This design was run with a modified .lib file in place of the original IHP SG13G2 PDK's. Gate delays, capacitances and power were changed (see the excerpt below), so these are not the results of the original IHP SG13G2. The PDK's .lef, .gds and wire RC files are unchanged.

===== src/rtl/dmem_port_arbiter.sv =====
// dmem_port_arbiter: two-requester front end for one single-port data memory.
// Port 0 = core load/store path, port 1 = DMA/debug; one access in flight.
//
// Ports
//   clk, rst_n          clock, asynchronous active-low reset
//   pX_req/we/addr      request (held until pX_gnt), 1=write, byte address
//   pX_wdata/mask       write data and byte enables
//   pX_gnt              one-cycle pulse in the cycle the command hits memory
//   pX_rvalid/rdata     one-cycle read-return strobe, read word held after
//   mem_cs/mem_wr       active-low chip select / write strobe (0 = write)
//   mem_addr/mask/wdata word-aligned address, byte enables, write data
//   mem_rdata           read data, valid RD_LAT cycles after the access
//   busy                high whenever the sequencer is not idle
//
// Build option: define ARB_ROUND_ROBIN_EN for round-robin conflict
// resolution; otherwise port 0 has fixed priority.
module dmem_port_arbiter #(
    parameter int ADDR_W = 32,
    parameter int DATA_W = 32,
    parameter int RD_LAT = 2
) (
    input  logic                clk,
    input  logic                rst_n,
    input  logic                p0_req,
    input  logic                p0_we,
    input  logic [ADDR_W-1:0]   p0_addr,
    input  logic [DATA_W-1:0]   p0_wdata,
    input  logic [DATA_W/8-1:0] p0_mask,
    output logic                p0_gnt,
    output logic                p0_rvalid,
    output logic [DATA_W-1:0]   p0_rdata,
    input  logic                p1_req,
    input  logic                p1_we,
    input  logic [ADDR_W-1:0]   p1_addr,
    input  logic [DATA_W-1:0]   p1_wdata,
    input  logic [DATA_W/8-1:0] p1_mask,
    output logic                p1_gnt,
    output logic                p1_rvalid,
    output logic [DATA_W-1:0]   p1_rdata,
    output logic                mem_cs,
    output logic                mem_wr,
    output logic [ADDR_W-1:0]   mem_addr,
    output logic [DATA_W/8-1:0] mem_mask,
    output logic [DATA_W-1:0]   mem_wdata,
    input  logic [DATA_W-1:0]   mem_rdata,
    output logic                busy
);

    localparam int MASK_W = DATA_W / 8;
    localparam logic [1:0] S_IDLE   = 2'd0;
    localparam logic [1:0] S_ACCESS = 2'd1;
    localparam logic [1:0] S_WAIT   = 2'd2;
    localparam logic [3:0] LAT_INIT = 4'(RD_LAT - 1);
    localparam logic [ADDR_W-1:0] ALIGN = ~ADDR_W'(3);

    logic [1:0]        state;
    logic [3:0]        lat_cnt;
    logic              owner;
    logic              any_req;
    logic              pick;
    logic              sel_we;
    logic [ADDR_W-1:0] sel_addr;
    logic [DATA_W-1:0] sel_wdata;
    logic [MASK_W-1:0] sel_mask;

    assign any_req = p0_req | p1_req;
    assign busy    = (state != S_IDLE);

`ifdef ARB_ROUND_ROBIN_EN
    logic last_winner;

    // On conflict the port that did not win last time goes first.
    assign pick = p1_req & (~p0_req | ~last_winner);

    always_ff @(posedge clk or negedge rst_n) begin
        if (!rst_n) begin
            last_winner <= 1'b1;
        end else if (state == S_IDLE && any_req) begin
            last_winner <= pick;
        end
    end
`else
    assign pick = p1_req & ~p0_req;
`endif

    always_comb begin
        sel_we    = pick ? p1_we    : p0_we;
        sel_addr  = pick ? p1_addr  : p0_addr;
        sel_wdata = pick ? p1_wdata : p0_wdata;
        sel_mask  = pick ? p1_mask  : p0_mask;
    end

    always_ff @(posedge clk or negedge rst_n) begin
        if (!rst_n) begin
            state     <= S_IDLE;
            lat_cnt   <= '0;
            owner     <= 1'b0;
            mem_cs    <= 1'b1;
            mem_wr    <= 1'b1;
            mem_addr  <= '0;
            mem_mask  <= '0;
            mem_wdata <= '0;
            p0_gnt    <= 1'b0;
            p1_gnt    <= 1'b0;
            p0_rvalid <= 1'b0;
            p1_rvalid <= 1'b0;
            p0_rdata  <= '0;
            p1_rdata  <= '0;
        end else begin
            p0_gnt    <= 1'b0;
            p1_gnt    <= 1'b0;
            p0_rvalid <= 1'b0;
            p1_rvalid <= 1'b0;
            unique case (state)
                S_IDLE: begin
                    if (any_req) begin
                        state     <= S_ACCESS;
                        owner     <= pick;
                        // An all-zero write mask is granted but never
                        // touches the memory.
                        mem_cs    <= sel_we && (sel_mask == '0);
                        mem_wr    <= ~sel_we;
                        mem_addr  <= sel_addr & ALIGN;
                        mem_mask  <= sel_we ? sel_mask : '1;
                        mem_wdata <= sel_wdata;
                        p0_gnt    <= ~pick;
                        p1_gnt    <= pick;
                    end
                end
                S_ACCESS: begin
                    mem_cs <= 1'b1;
                    mem_wr <= 1'b1;
                    // mem_wr still holds the strobe of this access.
                    if (mem_wr) begin
                        state   <= S_WAIT;
                        lat_cnt <= LAT_INIT;
                    end else begin
                        state <= S_IDLE;
                    end
                end
                S_WAIT: begin
                    // Last WAIT cycle is the one carrying mem_rdata.
                    if (lat_cnt == '0) begin
                        state <= S_IDLE;
                        if (owner) begin
                            p1_rdata  <= mem_rdata;
                            p1_rvalid <= 1'b1;
                        end else begin
                            p0_rdata  <= mem_rdata;
                            p0_rvalid <= 1'b1;
                        end
                    end else begin
                        lat_cnt <= lat_cnt - 4'd1;
                    end
                end
                default: begin
                    state <= S_IDLE;
                end
            endcase
        end
    end

endmodule


===== config.mk =====
export PLATFORM = ihp-sg13g2
export DESIGN_NAME = dmem_port_arbiter
export DESIGN_NICKNAME = d
export VERILOG_FILES = /design/src/rtl/dmem_port_arbiter.sv
export SDC_FILE = /design/constraint.sdc
export NUM_CORES = 1
export LEC_CHECK = 0
export BUFFER_PORTS_ARGS = -buffer_cell sg13g2_buf_2
export CAP_MARGIN = 20
export CORE_ASPECT_RATIO = 1.75
export CORE_MARGIN = 30
export CORE_UTILIZATION = 45
export DETAILED_ROUTE_END_ITERATION = 16
export GPL_ROUTABILITY_DRIVEN = 0
export HOLD_SLACK_MARGIN = 0.03
export LIB_FILES = /design/modified/sg13g2_stdcell_typ_1p20V_25C.lib
export PLACE_DENSITY = 0.81
export SLEW_MARGIN = 10
export SYNTH_ARGS = -nofsm -noshare
export SYNTH_HDL_FRONTEND = slang
export SYNTH_SLANG_ARGS = --single-unit

===== constraint.sdc =====
create_clock -name clk -period 1.48 [get_ports clk]
set_clock_uncertainty 0.15 [all_clocks]
set_input_delay 0.148 -clock clk [delete_from_list [all_inputs] [get_ports clk]]
set_output_delay 0.148 -clock clk [all_outputs]
set_load 0.02 [all_outputs]

===== ihp-sg13g2_excerpts/config.mk =====
# Some lines of ihp-sg13g2/config.mk
# The design's config.mk overrides what is set with ?=.
export DONT_USE_CELLS += \
sg13g2_lgcp_1 \
sg13g2_sighold \
sg13g2_slgcp_1 \
sg13g2_dfrbp_2
export MIN_ROUTING_LAYER    ?= Metal2
export MAX_ROUTING_LAYER    ?= Metal5

===== ihp-sg13g2_excerpts/tech.lef =====
# Some lines of ihp-sg13g2/lef/sg13g2_tech.lef
LAYER Metal1
  TYPE ROUTING ;
  DIRECTION HORIZONTAL ;
  PITCH 0.42 ;
  WIDTH 0.16 ;
END Metal1
LAYER Metal2
  TYPE ROUTING ;
  DIRECTION VERTICAL ;
  PITCH 0.48 ;
  WIDTH 0.20 ;
END Metal2
LAYER Metal3
  TYPE ROUTING ;
  DIRECTION HORIZONTAL ;
  PITCH 0.42 ;
  WIDTH 0.20 ;
END Metal3
LAYER Metal4
  TYPE ROUTING ;
  DIRECTION VERTICAL ;
  PITCH 0.48 ;
  WIDTH 0.20 ;
END Metal4
LAYER Metal5
  TYPE ROUTING ;
  DIRECTION HORIZONTAL ;
  PITCH 0.42 ;
  WIDTH 0.20 ;
END Metal5
# Some lines of ihp-sg13g2/lef/sg13g2_stdcell.lef
SITE CoreSite
  CLASS CORE ;
  SIZE 0.48 BY 3.78 ;
END CoreSite

===== ihp-sg13g2_excerpts/setRC.tcl =====
# Some lines of ihp-sg13g2/setRC.tcl
# kohm/um and pF/um, for estimates until the routed wires are extracted.
set_layer_rc -layer Metal2 -resistance 2.53519E-03 -capacitance 1.69121E-04
set_layer_rc -layer Metal3 -resistance 1.54329E-03 -capacitance 1.82832E-04
set_layer_rc -layer Metal4 -resistance 6.31424E-04 -capacitance 1.66454E-04
set_layer_rc -layer Metal5 -resistance 6.84051E-04 -capacitance 8.57431E-05
set_wire_rc -signal -resistance 2.07259E-03 -capacitance 1.73072E-04
set_wire_rc -clock -resistance 2.48603E-03 -capacitance 1.44812E-04

===== ihp-sg13g2_excerpts/modified/cells.lib =====
/* modified .lib (not the original values) */
/* An excerpt, not the whole library; the values are the modified ones that the flow read. It holds,
   for a selection of cell families, the type with the most instances after synthesis of run 1. It
   also covers part of the worst setup path after layout of run 1. Some of that path's arcs have
   their delay table, with only the index points near the path's slews and loads. Further tables are
   examples, with their first few index points only. Everything else is left out. */
/* /design/modified/sg13g2_stdcell_typ_1p20V_25C.lib (modified) */
library (sg13g2_stdcell_typ_1p20V_25C) {
  delay_model : table_lookup;
  capacitive_load_unit (1,pf);
  leakage_power_unit : "1pW";
  time_unit : "1ns";
  voltage_unit : "1V";
  input_threshold_pct_fall : 50;
  input_threshold_pct_rise : 50;
  nom_voltage : 1.2;
  output_threshold_pct_fall : 50;
  output_threshold_pct_rise : 50;
  slew_lower_threshold_pct_fall : 20;
  slew_lower_threshold_pct_rise : 20;
  slew_upper_threshold_pct_fall : 80;
  slew_upper_threshold_pct_rise : 80;
  power_lut_template (POWER_7x7ds1) {
    variable_1 : input_transition_time;
    variable_2 : total_output_net_capacitance;
  }
  lu_table_template (TIMING_DELAY_7x7ds1) {
    variable_1 : input_net_transition;
    variable_2 : total_output_net_capacitance;
  }
  power_lut_template (passive_POWER_7x1ds1) {
    variable_1 : input_transition_time;
  }
  cell (sg13g2_a21oi_1) {
    area : 9.072;
    cell_leakage_power : 125.925;
    pin (Y) {
      direction : "output";
      function : "!((A1*A2)+B1)";
      timing () {
        related_pin : "A1";
        timing_sense : negative_unate;
        timing_type : combinational;
        cell_rise (TIMING_DELAY_7x7ds1) {
          index_1 ("0.0186, 0.0966, 0.174");
          index_2 ("0.001, 0.0234");
          values ( \
            "0.0492557, 0.187638", \
            "0.0762802, 0.22172", \
            "0.0910734, 0.250375" \
          );
        }
      }
    }
    pin (A1) {
      direction : "input";
      capacitance : 0.00213988;
    }
    pin (A2) {
      direction : "input";
      capacitance : 0.00216514;
    }
    pin (B1) {
      direction : "input";
      capacitance : 0.00204359;
    }
  }
  cell (sg13g2_and3_1) {
    area : 12.7008;
    cell_leakage_power : 149.595;
    pin (X) {
      direction : "output";
      function : "(A*B*C)";
      timing () {
        related_pin : "A";
        timing_sense : positive_unate;
        timing_type : combinational;
        cell_rise (TIMING_DELAY_7x7ds1) {
          index_1 ("0.0186, 0.0966");
          index_2 ("0.001, 0.0234, 0.039");
          values ( \
            "0.0674253, 0.124131, 0.157103", \
            "0.091275, 0.148363, 0.181552" \
          );
        }
      }
    }
    pin (A) {
      direction : "input";
      capacitance : 0.0019525;
    }
    pin (B) {
      direction : "input";
      capacitance : 0.0019361;
    }
    pin (C) {
      direction : "input";
      capacitance : 0.00194231;
    }
  }
  cell (sg13g2_buf_2) {
    area : 9.072;
    cell_leakage_power : 354.013;
    pin (X) {
      direction : "output";
      function : "A";
    }
    pin (A) {
      direction : "input";
      capacitance : 0.00191206;
    }
  }
  cell (sg13g2_buf_4) {
    area : 14.5152;
    pin (X) {
      direction : "output";
      function : "A";
      timing () {
        related_pin : "A";
        timing_sense : positive_unate;
        timing_type : combinational;
        cell_rise (TIMING_DELAY_7x7ds1) {
          index_1 ("0.0966, 0.174");
          index_2 ("0.001, 0.0936");
          values ( \
            "0.148582, 0.249947", \
            "0.187531, 0.292161" \
          );
        }
      }
    }
    pin (A) {
      direction : "input";
      capacitance : 0.00270257;
    }
  }
  cell (sg13g2_dfrbpq_1) {
    area : 48.9888;
    cell_leakage_power : 479.885;
    pin (Q) {
      direction : "output";
      function : "IQ";
      timing () {
        related_pin : "CLK";
        timing_sense : non_unate;
        timing_type : rising_edge;
        cell_fall (TIMING_DELAY_7x7ds1) {
          index_1 ("0.0186, 0.0966");
          index_2 ("0.001, 0.0234");
          values ( \
            "0.151199, 0.204936", \
            "0.188056, 0.241916" \
          );
        }
      }
    }
    pin (CLK) {
      direction : "input";
      capacitance : 0.00254811;
      internal_power () {
        rise_power (passive_POWER_7x1ds1) {
          index_1 ("0.0186, 0.0966, 0.174");
          values ( \
            "0.0113782, 0.0109803, 0.0110075" \
          );
        }
      }
    }
    pin (D) {
      direction : "input";
      capacitance : 0.00130605;
    }
    pin (RESET_B) {
      direction : "input";
      capacitance : 0.00467973;
    }
    ff (IQ,IQN) {
      clear : "RESET_B'";
      clocked_on : "CLK";
      next_state : "D";
    }
  }
  cell (sg13g2_inv_1) {
    area : 5.4432;
    cell_leakage_power : 80.0141;
    pin (Y) {
      direction : "output";
      function : "!(A)";
    }
    pin (A) {
      direction : "input";
      capacitance : 0.00223661;
    }
  }
  cell (sg13g2_inv_2) {
    area : 7.2576;
    pin (Y) {
      direction : "output";
      function : "!(A)";
      timing () {
        related_pin : "A";
        timing_sense : negative_unate;
        timing_type : combinational;
        cell_fall (TIMING_DELAY_7x7ds1) {
          index_1 ("0.0186, 0.0966, 0.174");
          index_2 ("0.001, 0.0468");
          values ( \
            "0.0226667, 0.0938836", \
            "0.0448257, 0.153596", \
            "0.0562805, 0.198059" \
          );
        }
      }
    }
    pin (A) {
      direction : "input";
      capacitance : 0.00442641;
    }
  }
  cell (sg13g2_mux2_1) {
    area : 18.144;
    cell_leakage_power : 256.193;
    pin (X) {
      direction : "output";
      function : "(!S*A0)+(S*A1)";
      timing () {
        related_pin : "A0";
        timing_sense : positive_unate;
        timing_type : combinational;
        cell_rise (TIMING_DELAY_7x7ds1) {
          index_1 ("0.0186, 0.0966");
          index_2 ("0.001, 0.0234");
          values ( \
            "0.068431, 0.1296", \
            "0.0991918, 0.160649" \
          );
        }
      }
      internal_power () {
        related_pin : "S";
        rise_power (POWER_7x7ds1) {
          index_1 ("0.0186, 0.0966");
          index_2 ("0.001, 0.0234, 0.039");
          values ( \
            "0.0133429, 0.0139023, 0.0139428", \
            "0.0132086, 0.0137397, 0.0138255" \
          );
        }
      }
    }
    pin (A0) {
      direction : "input";
      capacitance : 0.00194638;
    }
    pin (A1) {
      direction : "input";
      capacitance : 0.00201923;
    }
    pin (S) {
      direction : "input";
      capacitance : 0.00353522;
    }
  }
  cell (sg13g2_nand3_1) {
    area : 9.072;
    cell_leakage_power : 122.059;
    pin (Y) {
      direction : "output";
      function : "!(A*B*C)";
      timing () {
        related_pin : "A";
        timing_sense : negative_unate;
        timing_type : combinational;
        cell_rise (TIMING_DELAY_7x7ds1) {
          index_1 ("0.0186, 0.0966, 0.174");
          index_2 ("0.001, 0.0234, 0.039");
          values ( \
            "0.0243377, 0.0849178, 0.125995", \
            "0.0468295, 0.12575, 0.168147", \
            "0.0579904, 0.158197, 0.20548" \
          );
        }
      }
    }
    pin (A) {
      direction : "input";
      capacitance : 0.0025054;
    }
    pin (B) {
      direction : "input";
      capacitance : 0.00261826;
    }
    pin (C) {
      direction : "input";
      capacitance : 0.00259188;
    }
  }
  cell (sg13g2_nor2_1) {
    area : 7.2576;
    cell_leakage_power : 102.825;
    pin (Y) {
      direction : "output";
      function : "!(A+B)";
      timing () {
        related_pin : "B";
        timing_sense : negative_unate;
        timing_type : combinational;
        cell_fall (TIMING_DELAY_7x7ds1) {
          index_1 ("0.0186, 0.0966, 0.174");
          index_2 ("0.001, 0.0234");
          values ( \
            "0.024352, 0.0818521", \
            "0.0479481, 0.132957", \
            "0.0605434, 0.171114" \
          );
        }
      }
      internal_power () {
        related_pin : "B";
        rise_power (POWER_7x7ds1) {
          index_1 ("0.0186, 0.0966, 0.174");
          index_2 ("0.001, 0.0234");
          values ( \
            "0.00326349, 0.00387389", \
            "0.00314161, 0.00350383", \
            "0.00336674, 0.00347151" \
          );
        }
      }
    }
    pin (A) {
      direction : "input";
      capacitance : 0.00240214;
    }
    pin (B) {
      direction : "input";
      capacitance : 0.00230606;
    }
  }
  cell (sg13g2_o21ai_1) {
    area : 9.072;
    cell_leakage_power : 134.238;
    pin (Y) {
      direction : "output";
      function : "!((A1+A2)*B1)";
      timing () {
        related_pin : "A1";
        timing_sense : negative_unate;
        timing_type : combinational;
        cell_rise (TIMING_DELAY_7x7ds1) {
          index_1 ("0.0186, 0.0966, 0.174");
          index_2 ("0.001, 0.0234, 0.039");
          values ( \
            "0.0634994, 0.212446, 0.314435", \
            "0.0905809, 0.24323, 0.345488", \
            "0.10819, 0.269577, 0.372209" \
          );
        }
      }
    }
    pin (A1) {
      direction : "input";
      capacitance : 0.00320297;
    }
    pin (A2) {
      direction : "input";
      capacitance : 0.00317357;
    }
    pin (B1) {
      direction : "input";
      capacitance : 0.00304915;
    }
  }
  cell (sg13g2_or3_2) {
    area : 14.5152;
    cell_leakage_power : 269.208;
    pin (X) {
      direction : "output";
      function : "(A+B+C)";
      timing () {
        related_pin : "A";
        timing_sense : positive_unate;
        timing_type : combinational;
        cell_rise (TIMING_DELAY_7x7ds1) {
          index_1 ("0.0186, 0.0966, 0.174");
          index_2 ("0.001, 0.0468");
          values ( \
            "0.0692559, 0.137757", \
            "0.109968, 0.179126", \
            "0.139136, 0.210181" \
          );
        }
      }
    }
    pin (A) {
      direction : "input";
      capacitance : 0.0020427;
    }
    pin (B) {
      direction : "input";
      capacitance : 0.00199202;
    }
    pin (C) {
      direction : "input";
      capacitance : 0.0018934;
    }
  }
  cell (sg13g2_tielo) {
    area : 7.2576;
    cell_leakage_power : 73.467;
    pin (L_LO) {
      direction : "output";
      function : "0";
    }
  }
}

Results with the modified .lib:
# Cells and area after synthesis of run 1, for the excerpt's cell types
[synth_cells_by_type]
columns = ["cell_type", "n", "area_um2"]
rows = [
  ["mux2_1", 189, 3429.2],
  ["dfrbpq_1", 143, 7005.4],
  ["nor2_1", 14, 101.6],
  ["buf_2", 11, 99.8],
  ["buf_4", 7, 101.6],
  ["o21ai_1", 6, 54.4],
  ["inv_1", 6, 32.7],
  ["nand3_1", 5, 45.4],
  ["a21oi_1", 4, 36.3],
  ["and3_1", 2, 25.4],
  ["or3_2", 1, 14.5],
  ["inv_2", 1, 7.3],
  ["tielo", 1, 7.3],
  ["types not in the excerpt (18)", 39, 645.9],
  ["all cells", 429, 11606.7],
]

# Worst setup path after layout of run 1, arc by arc
# With extracted wires. A load is pins plus wire; the timer also models wire resistance, so a delay can differ from the table's value at that load.
[layout_launch]
path_type = "register to register"
launch_clock_arrival_ns = 0.4433
[layout_path_arcs]
columns = ["cell_type", "arc", "edges", "wire_delay_in_ns", "input_slew_ns", "fanout", "output_load_pF", "cell_delay_ns", "out_arrival_ns"]
rows = [
  ["dfrbpq_1", "CLK to Q", "rise to fall", 0.0000, 0.0344, 2, 0.0054, 0.1693, 0.6126],
  ["buf_1", "A to X", "fall to fall", 0.0000, 0.0257, 4, 0.0132, 0.1132, 0.7259],
  ["nor2_2", "B to Y", "fall to rise", 0.0001, 0.0650, 3, 0.0133, 0.0943, 0.8202],
  ["inv_2", "A to Y", "rise to fall", 0.0001, 0.0846, 4, 0.0226, 0.0898, 0.9102],
  ["nor2_2", "A to Y", "fall to rise", 0.0001, 0.0680, 4, 0.0243, 0.1422, 1.0525],
  ["buf_4", "A to X", "rise to rise", 0.0004, 0.1306, 7, 0.0410, 0.2095, 1.2624],
  ["buf_2", "A to X", "rise to rise", 0.0011, 0.0777, 7, 0.0312, 0.1729, 1.4364],
  ["nor2_1", "B to Y", "rise to fall", 0.0005, 0.0972, 1, 0.0085, 0.0766, 1.5136],
  ["nor2_1", "A to Y", "fall to rise", 0.0002, 0.0519, 1, 0.0083, 0.1064, 1.6202],
]
[layout_path_end]
arrival_ns = 1.6202
required_ns = 1.6405
path_slack_ns = 0.0203

Results with the modified .lib:
==> flow_summary.toml, run 1 <==
[setup_path]
cp_cell_sequence = "buf_1 -> nor2_2 -> inv_2 -> nor2_2 -> buf_4 -> buf_2 -> nor2_1 -> nor2_1"
r2r_setup_slack_ps = 20
crit_fanout = 7
critPathCaptureType = "register"
slowest_delay_ps = 210
worstPathArrival_ps = 1620
critical_path.slowest_cell = "buf_4"
required_ps = 1640
critPathKind = "register to register"
r2r_cells = 8
cp-start-kind = "register"

[grt]
grt_pass1_wl_um = 55310
antenna_found_initial = 0
grt_max_degree = 17
grt-ovfl-total = 0
grt.total_usage_pct = 10.47
first_global_vias = 6233

[clock_network]
tritoncts = "built"
clk_latency_ps = 440
cts_buffers = 49
post-cts-setup-buffers = 0
clock_path_buffers = 3
clkSinkCount = 143
cts-root-buf = "buf_8"
h-tree-depth = 5
clkTransAtPathRegs_ps = 30

[yosys]
ys_seq_area_share_pct = 60.36
yosys-top-cells-area = "dfrbpq_1 (60%), mux2_1 (30%), buf_8 (1.6%)"
netlist_area_um2 = 11610
synthCells = 429
yosysUniqueCellTypes = 31
synth_seq_cells = 143
avgSynthCellArea_um2 = 27.06
ys.warnings.count = 1
synth_top_area_share_pct = 60.36
synth_largest_area_cell = "dfrbpq_1"
synth_ff_type = "dfrbpq_1"

[placement]
port_buffers = 306
dp_hpwl_um = 26270
dpl.cell_count = 776
pre_cts_slack_ps = -42.93

[timing]
period_share_pct = 98.63
setup_slack_ps = 20.26
slew_headroom_pct = 88.53
hold_viol = 0
tightest_slew_ps = 287.5
fin_crit_ps = 1460
rsz0062_at_grt = "yes"
drv_slew = 0
fmax_ghz = 0.6851
drv_fanout = 1
setup_viol = 0

[power_and_ir_drop]
p_per_area_nw_per_um2 = 1070
clockPowerShare_pct = 26.3
netSwitchingFraction_pct = 22.54
power_frac_comb_pct = 31.3
p_switching_mw = 4.593
p_int_mw = 15.79
ir_worst_vdd_mv = 18.94
power_frac_seq_pct = 42.4
p_leak_nw = 925.5

[final_layout]
final_cell_mix = "buf_2 (330), mux2_1 (189), dlygate4sd3_1 (173)"
stdcell_count = 1013
nets = 1174
syn2layout_area_growth_pct = 64.12
diodes = 0
final_common_cell = "buf_2"
drive_above_1_share_pct = 41.07

[detailed_routing]
drc_errors = 0
vias = 6054
wl_per_cell_um = 39.61
first_pass_iters = 4
drt_iter0_drc = 436
detail-route-antenna-nets = 0
viasPerCell = 5.976
drt_wl_total_um = 40120

[floorplan]
row_count = 56
die_w_um = 181.4
design.core.area_um2 = 25600
taps = 0
ios = 313
initial_core_util_pct = 45.33
die_h_um = 272.5
die_area_um2 = 49420

[flow_run]
maxCapViolCount = 0

[min_path]
whs_path_depth = 1
hold_path_class = "register to register"

[outcome]
violations = "max-fanout violations"
status = "finished with violations"
[per-stage QoR]
step	area [um^2]	total power [mW]	hold WS (ps)	setup TNS [ps]	util (%)
3_5_place_dp	14410	14.41	135.0	-217.9	56.27
6_report	19050	20.38	143.7	0	74.40
3_3_place_gp	14410	14.24	133.4	0	56.27
2_1_floorplan	11610	12.13	93.07	0	-
4_1_cts	18910	20.15	-154.2	0	73.84
5_1_grt	19050	21.04	148.9	-397.2	74.40
[power by group through the flow]
stage                     Combinational (mW)  Clock, mW  Sequential (mW)
after global routing                    6.69       5.60             8.75
after floorplan                         2.64          0             9.49
after global placement                  5.71          0             8.53
after detailed placement                5.82          0             8.59
after CTS                               6.20       5.38             8.58
final                                   6.37       5.36             8.64
[state kept, by name, summed over array words and instances, names as in the netlist]
name	count
mem_wdata	32
p0_rdata	32
p1_rdata	32
mem_addr	30
lat_cnt	4
mem_mask	4
state	2
mem_cs	1
mem_wr	1
owner	1
p0_gnt	1
p0_rvalid	1
p1_gnt	1
p1_rvalid	1
[synth_stat cells (all sizes together) (2+ instances only)]
cell type	number
mux2	192
dfrbpq	143
buf	32
nor2	16
inv	7
o21ai	6
nand3	5
nor3	5
a21oi	4
nand2b	4
nor2b	3
and3	2
nor4	2
[worst paths after layout]
kind,endpoint,startpoint
worst max-delay path,mem_mask[1]$_DFFE_PN0P_,state[0]$_DFFE_PN0P_
worst min-delay path,mem_addr[20]$_DFFE_PN0P_,mem_addr[20]$_DFFE_PN0P_
worst max register to register,mem_mask[1]$_DFFE_PN0P_,state[0]$_DFFE_PN0P_
worst min register to register,mem_addr[20]$_DFFE_PN0P_,mem_addr[20]$_DFFE_PN0P_
max in group asynchronous,p0_rdata[12]$_DFFE_PN0P_,rst_n
min in group asynchronous,mem_addr[2]$_DFFE_PN0P_,rst_n
[cells by family after synthesis]
group           count (synthesis)  synth area share (%)
other cells                     1               0.06253
compound gates                 11                0.8910
buf+inv                        39                 5.065
flops                         143                 60.36
simple gates                   43                 3.564
mux                           192                 30.06
[layout make-up]
class	instances	area (um^2)
Clock buffer	64	1722
Multi-Input combinational cell	246	4017
Fill cell	849	6555
Sequential cell	143	7005
Inverter	7	39.92
Timing Repair Buffer	551	6251
Tie cell	2	14.52
[critical path: cells and delay by family (launching register included)]
kind	cells	cell delay, ps
buffers and inverters	4	580
flip-flops	1	170
AND/OR/NAND/NOR	4	420
[routing by layer]
metal / vias to the layer above / track usage [%] / wire (um)
Metal1: 2789 / - / -
Metal2: 3045 / 28.47 / 21800
Metal3: 220 / 14.66 / 16110
Metal4: 0 / 0.4980 / 2206
Metal5: - / 0 / 0
[timing repair]
action                                  in CTS  in global routing
hold buffers                               169                  5
gates resized for setup                      5                 17
hold endpoints to repair                   137                  3
endpoints found under the setup margin      20                 75
Power figures use the tool's default switching activity.
==> run 2: changes to the inputs <==
Settings changed: BUFFER_PORTS_ARGS -buffer_cell sg13g2_buf_2 to default, DONT_BUFFER_PORTS from default to 1, PLACE_DENSITY 0.81 to 0.66.
Results with the modified .lib:
==> flow_summary.toml, run 2 (synthesis results as in run 1) <==
[setup_path]
critical-path-top-delay-family = "buffers and inverters"
worstPathArrival_ps = 1660
cp-start-kind = "primary input"
critPathKind = "primary input to register"
r2r-end = "p0_rdata[17]$_DFFE_PN0P_"
cp.buffers_inverters = 4
slowest_delay_ps = 520
cp_cell_sequence = "nor2b_2 -> buf_8 -> buf_2 -> buf_1 -> mux2_1 -> dlygate4sd3_1 -> mux2_1"
critPathCaptureType = "register"
r2r_start = "state[0]$_DFFE_PN0P_"
r2r_setup_slack_ps = 130
critical_path.slowest_cell = "dlygate4sd3_1"
required_ps = 1660
r2r_cells = 6
crit_top_cell = "mux2_1"
crit_fanout = 7

[grt]
grt_pass1_wl_um = 40870
metal4_usage_pct = 0.08148
grt_util_metal3_pct = 13.29
grt-ovfl-total = 0
antenna_found_initial = 0
grt.busiest_layer = "Metal2"
grt_max_degree = 144
gr-usage-metal2_pct = 18.58
grt.total_usage_pct = 7.841
first_global_vias = 4337

[final_layout]
final_cell_mix = "mux2_1 (189), dlygate4sd3_1 (176), dfrbpq_1 (143)"
top_regs = "mem_wdata x32, p0_rdata x32, p1_rdata x32"
syn2layout_area_growth_pct = 38.55
final_common_cell = "mux2_1"
fill_cells = 1049
final_core_util_pct = 62.80
diodes = 0
drive_above_1_share_pct = 14.47
nets = 845

[floorplan]
initial_core_util_pct = 45.33
die_area_um2 = 49420
design.core.area_um2 = 25600
row_count = 56
die_h_um = 272.5
die_w_um = 181.4
ios = 313
taps = 0

[timing]
rsz0062_at_grt = "no"
setup_viol = 0
fin_crit_ps = 1477
fmax_ghz = 0.6768
tns_ps = 0
drv_slew = 0
drv_fanout = 1
slew_headroom_pct = 90.19
period_share_pct = 99.83
holdWs_ps = -338.2
hold_viol = 143
tightest_slew_ps = 245.9

[clock_network]
tritoncts = "built"
clkSinkCount = 143
clkTransAtPathRegs_ps = 40
cts-root-buf = "buf_8"
clock_path_buffers = 3
clk_latency_ps = 440
h-tree-depth = 5
cts_buffers = 49

[power_and_ir_drop]
p_leak_nw = 1055
netSwitchingFraction_pct = 21.67
p_per_area_nw_per_um2 = 1160
ir_worst_vdd_mv = 16.19
p_switching_mw = 4.042
power_frac_seq_pct = 54.0
clockPowerShare_pct = 28.8
p_int_mw = 14.61
power_frac_comb_pct = 17.2

[outcome]
violations = "negative hold slack, max-fanout violations"
status = "finished with violations"

[detailed_routing]
viasPerCell = 6.440
wl_per_cell_um = 46.67
drt_iter0_drc = 235
drc_errors = 0
first_pass_iters = 4
drt_wl_total_um = 31920
detail-route-antenna-nets = 0
vias = 4405

[flow_run]
maxCapViolCount = 0

[placement]
dp_hpwl_um = 21870
port_buffers = 0

[min_path]
hold_path_class = "primary input to asynchronous set/reset pin"
==> run 2: through the flow <==
step	power (mW)	setup slack, ps	instances	instance area [um^2]
after floorplan	12.13	224.8	430	11610
final	18.65	2.518	684	16080
after detailed placement	12.90	-41.60	444	11430
after global placement	12.81	-4.168	444	11430
after CTS	18.51	8.404	611	14840
after global routing	19.30	0.1051	684	16080
==> run 2: power by group through the flow <==
stage | combinational [mW] | clock, mW | sequential, mW
finish | 3.21 | 5.37 | 10.1
detailed placement | 2.74 | 0 | 10.2
global placement | 2.64 | 0 | 10.2
CTS | 2.97 | 5.40 | 10.1
floorplan | 2.64 | 0 | 9.49
global route | 3.39 | 5.61 | 10.3
==> run 2: final cells by class <==
| type | count | area (um^2) | area share (%) |
|---|---|---|---|
| tie cells | 2 | 14.52 | 0.09026 |
| multi-input cells | 246 | 4010 | 24.94 |
| clock buffers | 64 | 1722 | 10.71 |
| flip-flops and latches | 143 | 7005 | 43.56 |
| repair buffers | 222 | 3290 | 20.46 |
| inverters | 7 | 39.92 | 0.2482 |
==> run 2: worst max-delay path by stage <==
stage	slack [ps]	depth (start not counted)	startpoint	to
finish	3	7	p1_req	mem_addr[5]$_DFFE_PN0P_
global route	0.1	4	state[0]$_DFFE_PN0P_	busy
CTS	8	6	state[0]$_DFFE_PN0P_	p0_rdata[29]$_DFFE_PN0P_
detailed placement	-40	6	p1_req	mem_addr[27]$_DFFE_PN0P_
global placement	-4	6	p1_req	mem_addr[28]$_DFFE_PN0P_
floorplan	220	7	state[1]$_DFFE_PN0P_	p0_rdata[10]$_DFFE_PN0P_
==> run 2: routing by layer <==
metal / up-vias / wire [um]
Metal1: 2128 / -
Metal2: 2193 / 16310
Metal3: 84 / 15020
Metal4: 0 / 591
Metal5: - / 0
==> run 2: timing repair <==
item / in CTS / in global routing
hold buffers: 103 / 73
endpoints found under the setup margin: 0 / 53
gates resized for setup: 0 / 10
setup buffers: 0 / 0
endpoints found under the hold margin: 279 / 186
==> run 3: changes to the inputs <==
Settings changed: ABC_AREA from default to 1, CORE_ASPECT_RATIO 1.75 to 1.1.
Results with the modified .lib:
==> flow_summary.toml, run 3 <==
[setup_path]
critPathCaptureType = "register"
cp-endpoint = "mem_wdata[16]$_DFFE_PN0P_"
cp-start-kind = "primary input"
cp_num_cells = 7
worstPathArrival_ps = 1650
cp-startpoint = "p0_req"
r2r_setup_slack_ps = 10
r2r-end = "mem_wdata[5]$_DFFE_PN0P_"
crit_fanout = 8
critPathKind = "primary input to register"
r2r_cells = 6
critical-path-top-delay-family = "buffers and inverters"
cp_cell_sequence = "inv_2 -> nand2_2 -> dlygate4sd3_1 -> buf_2 -> buf_1 -> a21oi_1 -> a22oi_1"
r2r_start = "state[1]$_DFFE_PN0P_"
cp.buffers_inverters = 4
slowest_delay_ps = 590
critical_path.slowest_cell = "dlygate4sd3_1"
required_ps = 1650

[clock_network]
clkTransAtPathRegs_ps = 40
tritoncts = "built"
clk_latency_ps = 450
h-tree-depth = 5
cts-root-buf = "buf_8"
clock_path_buffers = 3
cts_buffers = 49
clkSinkCount = 143

[final_layout]
final_core_util_pct = 64.61
fill_cells = 1057
final_cell_mix = "dlygate4sd3_1 (203), nand2_1 (145), dfrbpq_1 (143)"
diodes = 0
syn2layout_area_growth_pct = 40.00
nets = 1137
drive_above_1_share_pct = 9.939
final_common_cell = "dlygate4sd3_1"
top_regs = "mem_wdata x32, p0_rdata x32, p1_rdata x32"
fin_area_um2 = 16560

[grt]
first_global_vias = 5853
grt_max_degree = 144
grt_pass1_wl_um = 49900
antenna_found_initial = 0
grt-ovfl-total = 0
grt.total_usage_pct = 9.297

[power_and_ir_drop]
p_per_area_nw_per_um2 = 1112
ir_worst_vdd_mv = 8.454
p_total_mw = 18.42
p_leak_nw = 1035

[placement]
dpl-instance-area_um2 = 11490
pre_cts_slack_ps = 116.5
port_buffers = 0
dp_hpwl_um = 24260

[yosys]
yosysMostFrequentCell = "nand2_1"
synthCells = 678
synth_ff_type = "dfrbpq_1"
avgSynthCellArea_um2 = 17.44
ys_seq_area_share_pct = 59.25
netlist_area_um2 = 11830
synth_largest_area_cell = "dfrbpq_1"
synth_seq_cells = 143
yosysUniqueCellTypes = 22
ys.warnings.count = 1
yosys-top-cells-area = "dfrbpq_1 (59%), nand2_1 (8.9%), a22oi_1 (6.0%)"
yosys-top-cells-count = "nand2_1 (145), dfrbpq_1 (143), inv_1 (109), o21ai_1 (69), a21oi_1 (67)"
synth_top_area_share_pct = 59.25

[min_path]
hold_path_class = "primary input to asynchronous set/reset pin"

[timing]
fin_crit_ps = 1481
drv_slew = 0
period_share_pct = 100.1
tns_ps = -1.369
slew_headroom_pct = 89.69
setup_viol = 1
setup_slack_ps = -1.369
hold_viol = 143
drv_fanout = 1
tightest_slew_ps = 258.6
fmax_ghz = 0.6751
holdWs_ps = -343.7

[floorplan]
row_count = 44
die_w_um = 214.6
design.core.area_um2 = 25630
die_h_um = 230.0
taps = 0
ios = 313
initial_core_util_pct = 46.15
die_area_um2 = 49360

[detailed_routing]
detail-route-antenna-nets = 0
drc_errors = 0
first_pass_iters = 5
viasPerCell = 6.746
wl_per_cell_um = 41.01
drt_iter0_drc = 662
drt_wl_total_um = 40030
vias = 6584

[flow_run]
maxCapViolCount = 0

[outcome]
status = "finished with violations"
violations = "negative hold slack, max-fanout violations, negative setup slack"
run 3: area by class of cell:
cell class / count / area (um^2) / share of cell area (%)
clock buffers: 64 / 1722 / 10.40
repair buffers: 278 / 3908 / 23.61
tie cells: 2 / 14.52 / 0.08767
inverters: 116 / 658.6 / 3.978
multi-input cells: 373 / 3248 / 19.62
flip-flops and latches: 143 / 7005 / 42.31
run 3: repair_timing:
| action | CTS | global route |
|---|---|---|
| hold endpoints to repair | 278 | 195 |
| gates resized for setup | 0 | 7 |
| hold buffers | 155 | 48 |
| setup endpoints to repair | 0 | 15 |
| setup buffers | 0 | 1 |
run 3: logic make-up (layout without fill, tap and decap cells):
group | Yosys count | after routing | synth area share [%]
other cells | 1 | 2 | 0.06138
compound gates | 202 | 202 | 16.51
flops | 143 | 143 | 59.25
buf+inv | 161 | 458 | 13.24
simple gates | 171 | 171 | 10.94
run 3: how the worst min path moves through the flow:
stage                                to  slack, ps  depth (start not counted)
3_5_place_dp     lat_cnt[3]$_DFFE_PN0P_        110                          2
4_1_cts        mem_addr[10]$_DFFE_PN0P_       -330                          2
6_report       p0_rdata[29]$_DFFE_PN0P_       -340                          0
3_3_place_gp   mem_wdata[3]$_DFFE_PN0P_        110                          2
5_1_grt        p0_rdata[29]$_DFFE_PN0P_       -350                          0
2_1_floorplan    lat_cnt[0]$_DFFE_PN0P_         90                          0
run 3: per-stage QoR:
stage / hold slack [ps] / cells
detailed placement: 105.5 / 708
CTS: -325.5 / 927
global placement: 105.0 / 708
finish: -343.7 / 976
global route: -349.3 / 976
floorplan: 93.07 / 679
run 3: layer usage:
| metal | wire, um | track usage (%) | share of wire (%) | vias up |
|---|---|---|---|---|
| Metal1 | - | - | - | 2899 |
| Metal2 | 17840 | 21.75 | 45 | 3170 |
| Metal3 | 18910 | 15.64 | 47 | 487 |
| Metal4 | 3091 | 0.4035 | 7.7 | 28 |
| Metal5 | 179 | 0.04980 | 0.45 | - |
run 3: where the power goes:
part / switching, mW / total [mW] / internal [mW]
Sequential: 2.15 / 10.1 / 8.00
Combinational: 1.54 / 2.87 / 1.33
Clock: 1.26 / 5.39 / 4.13
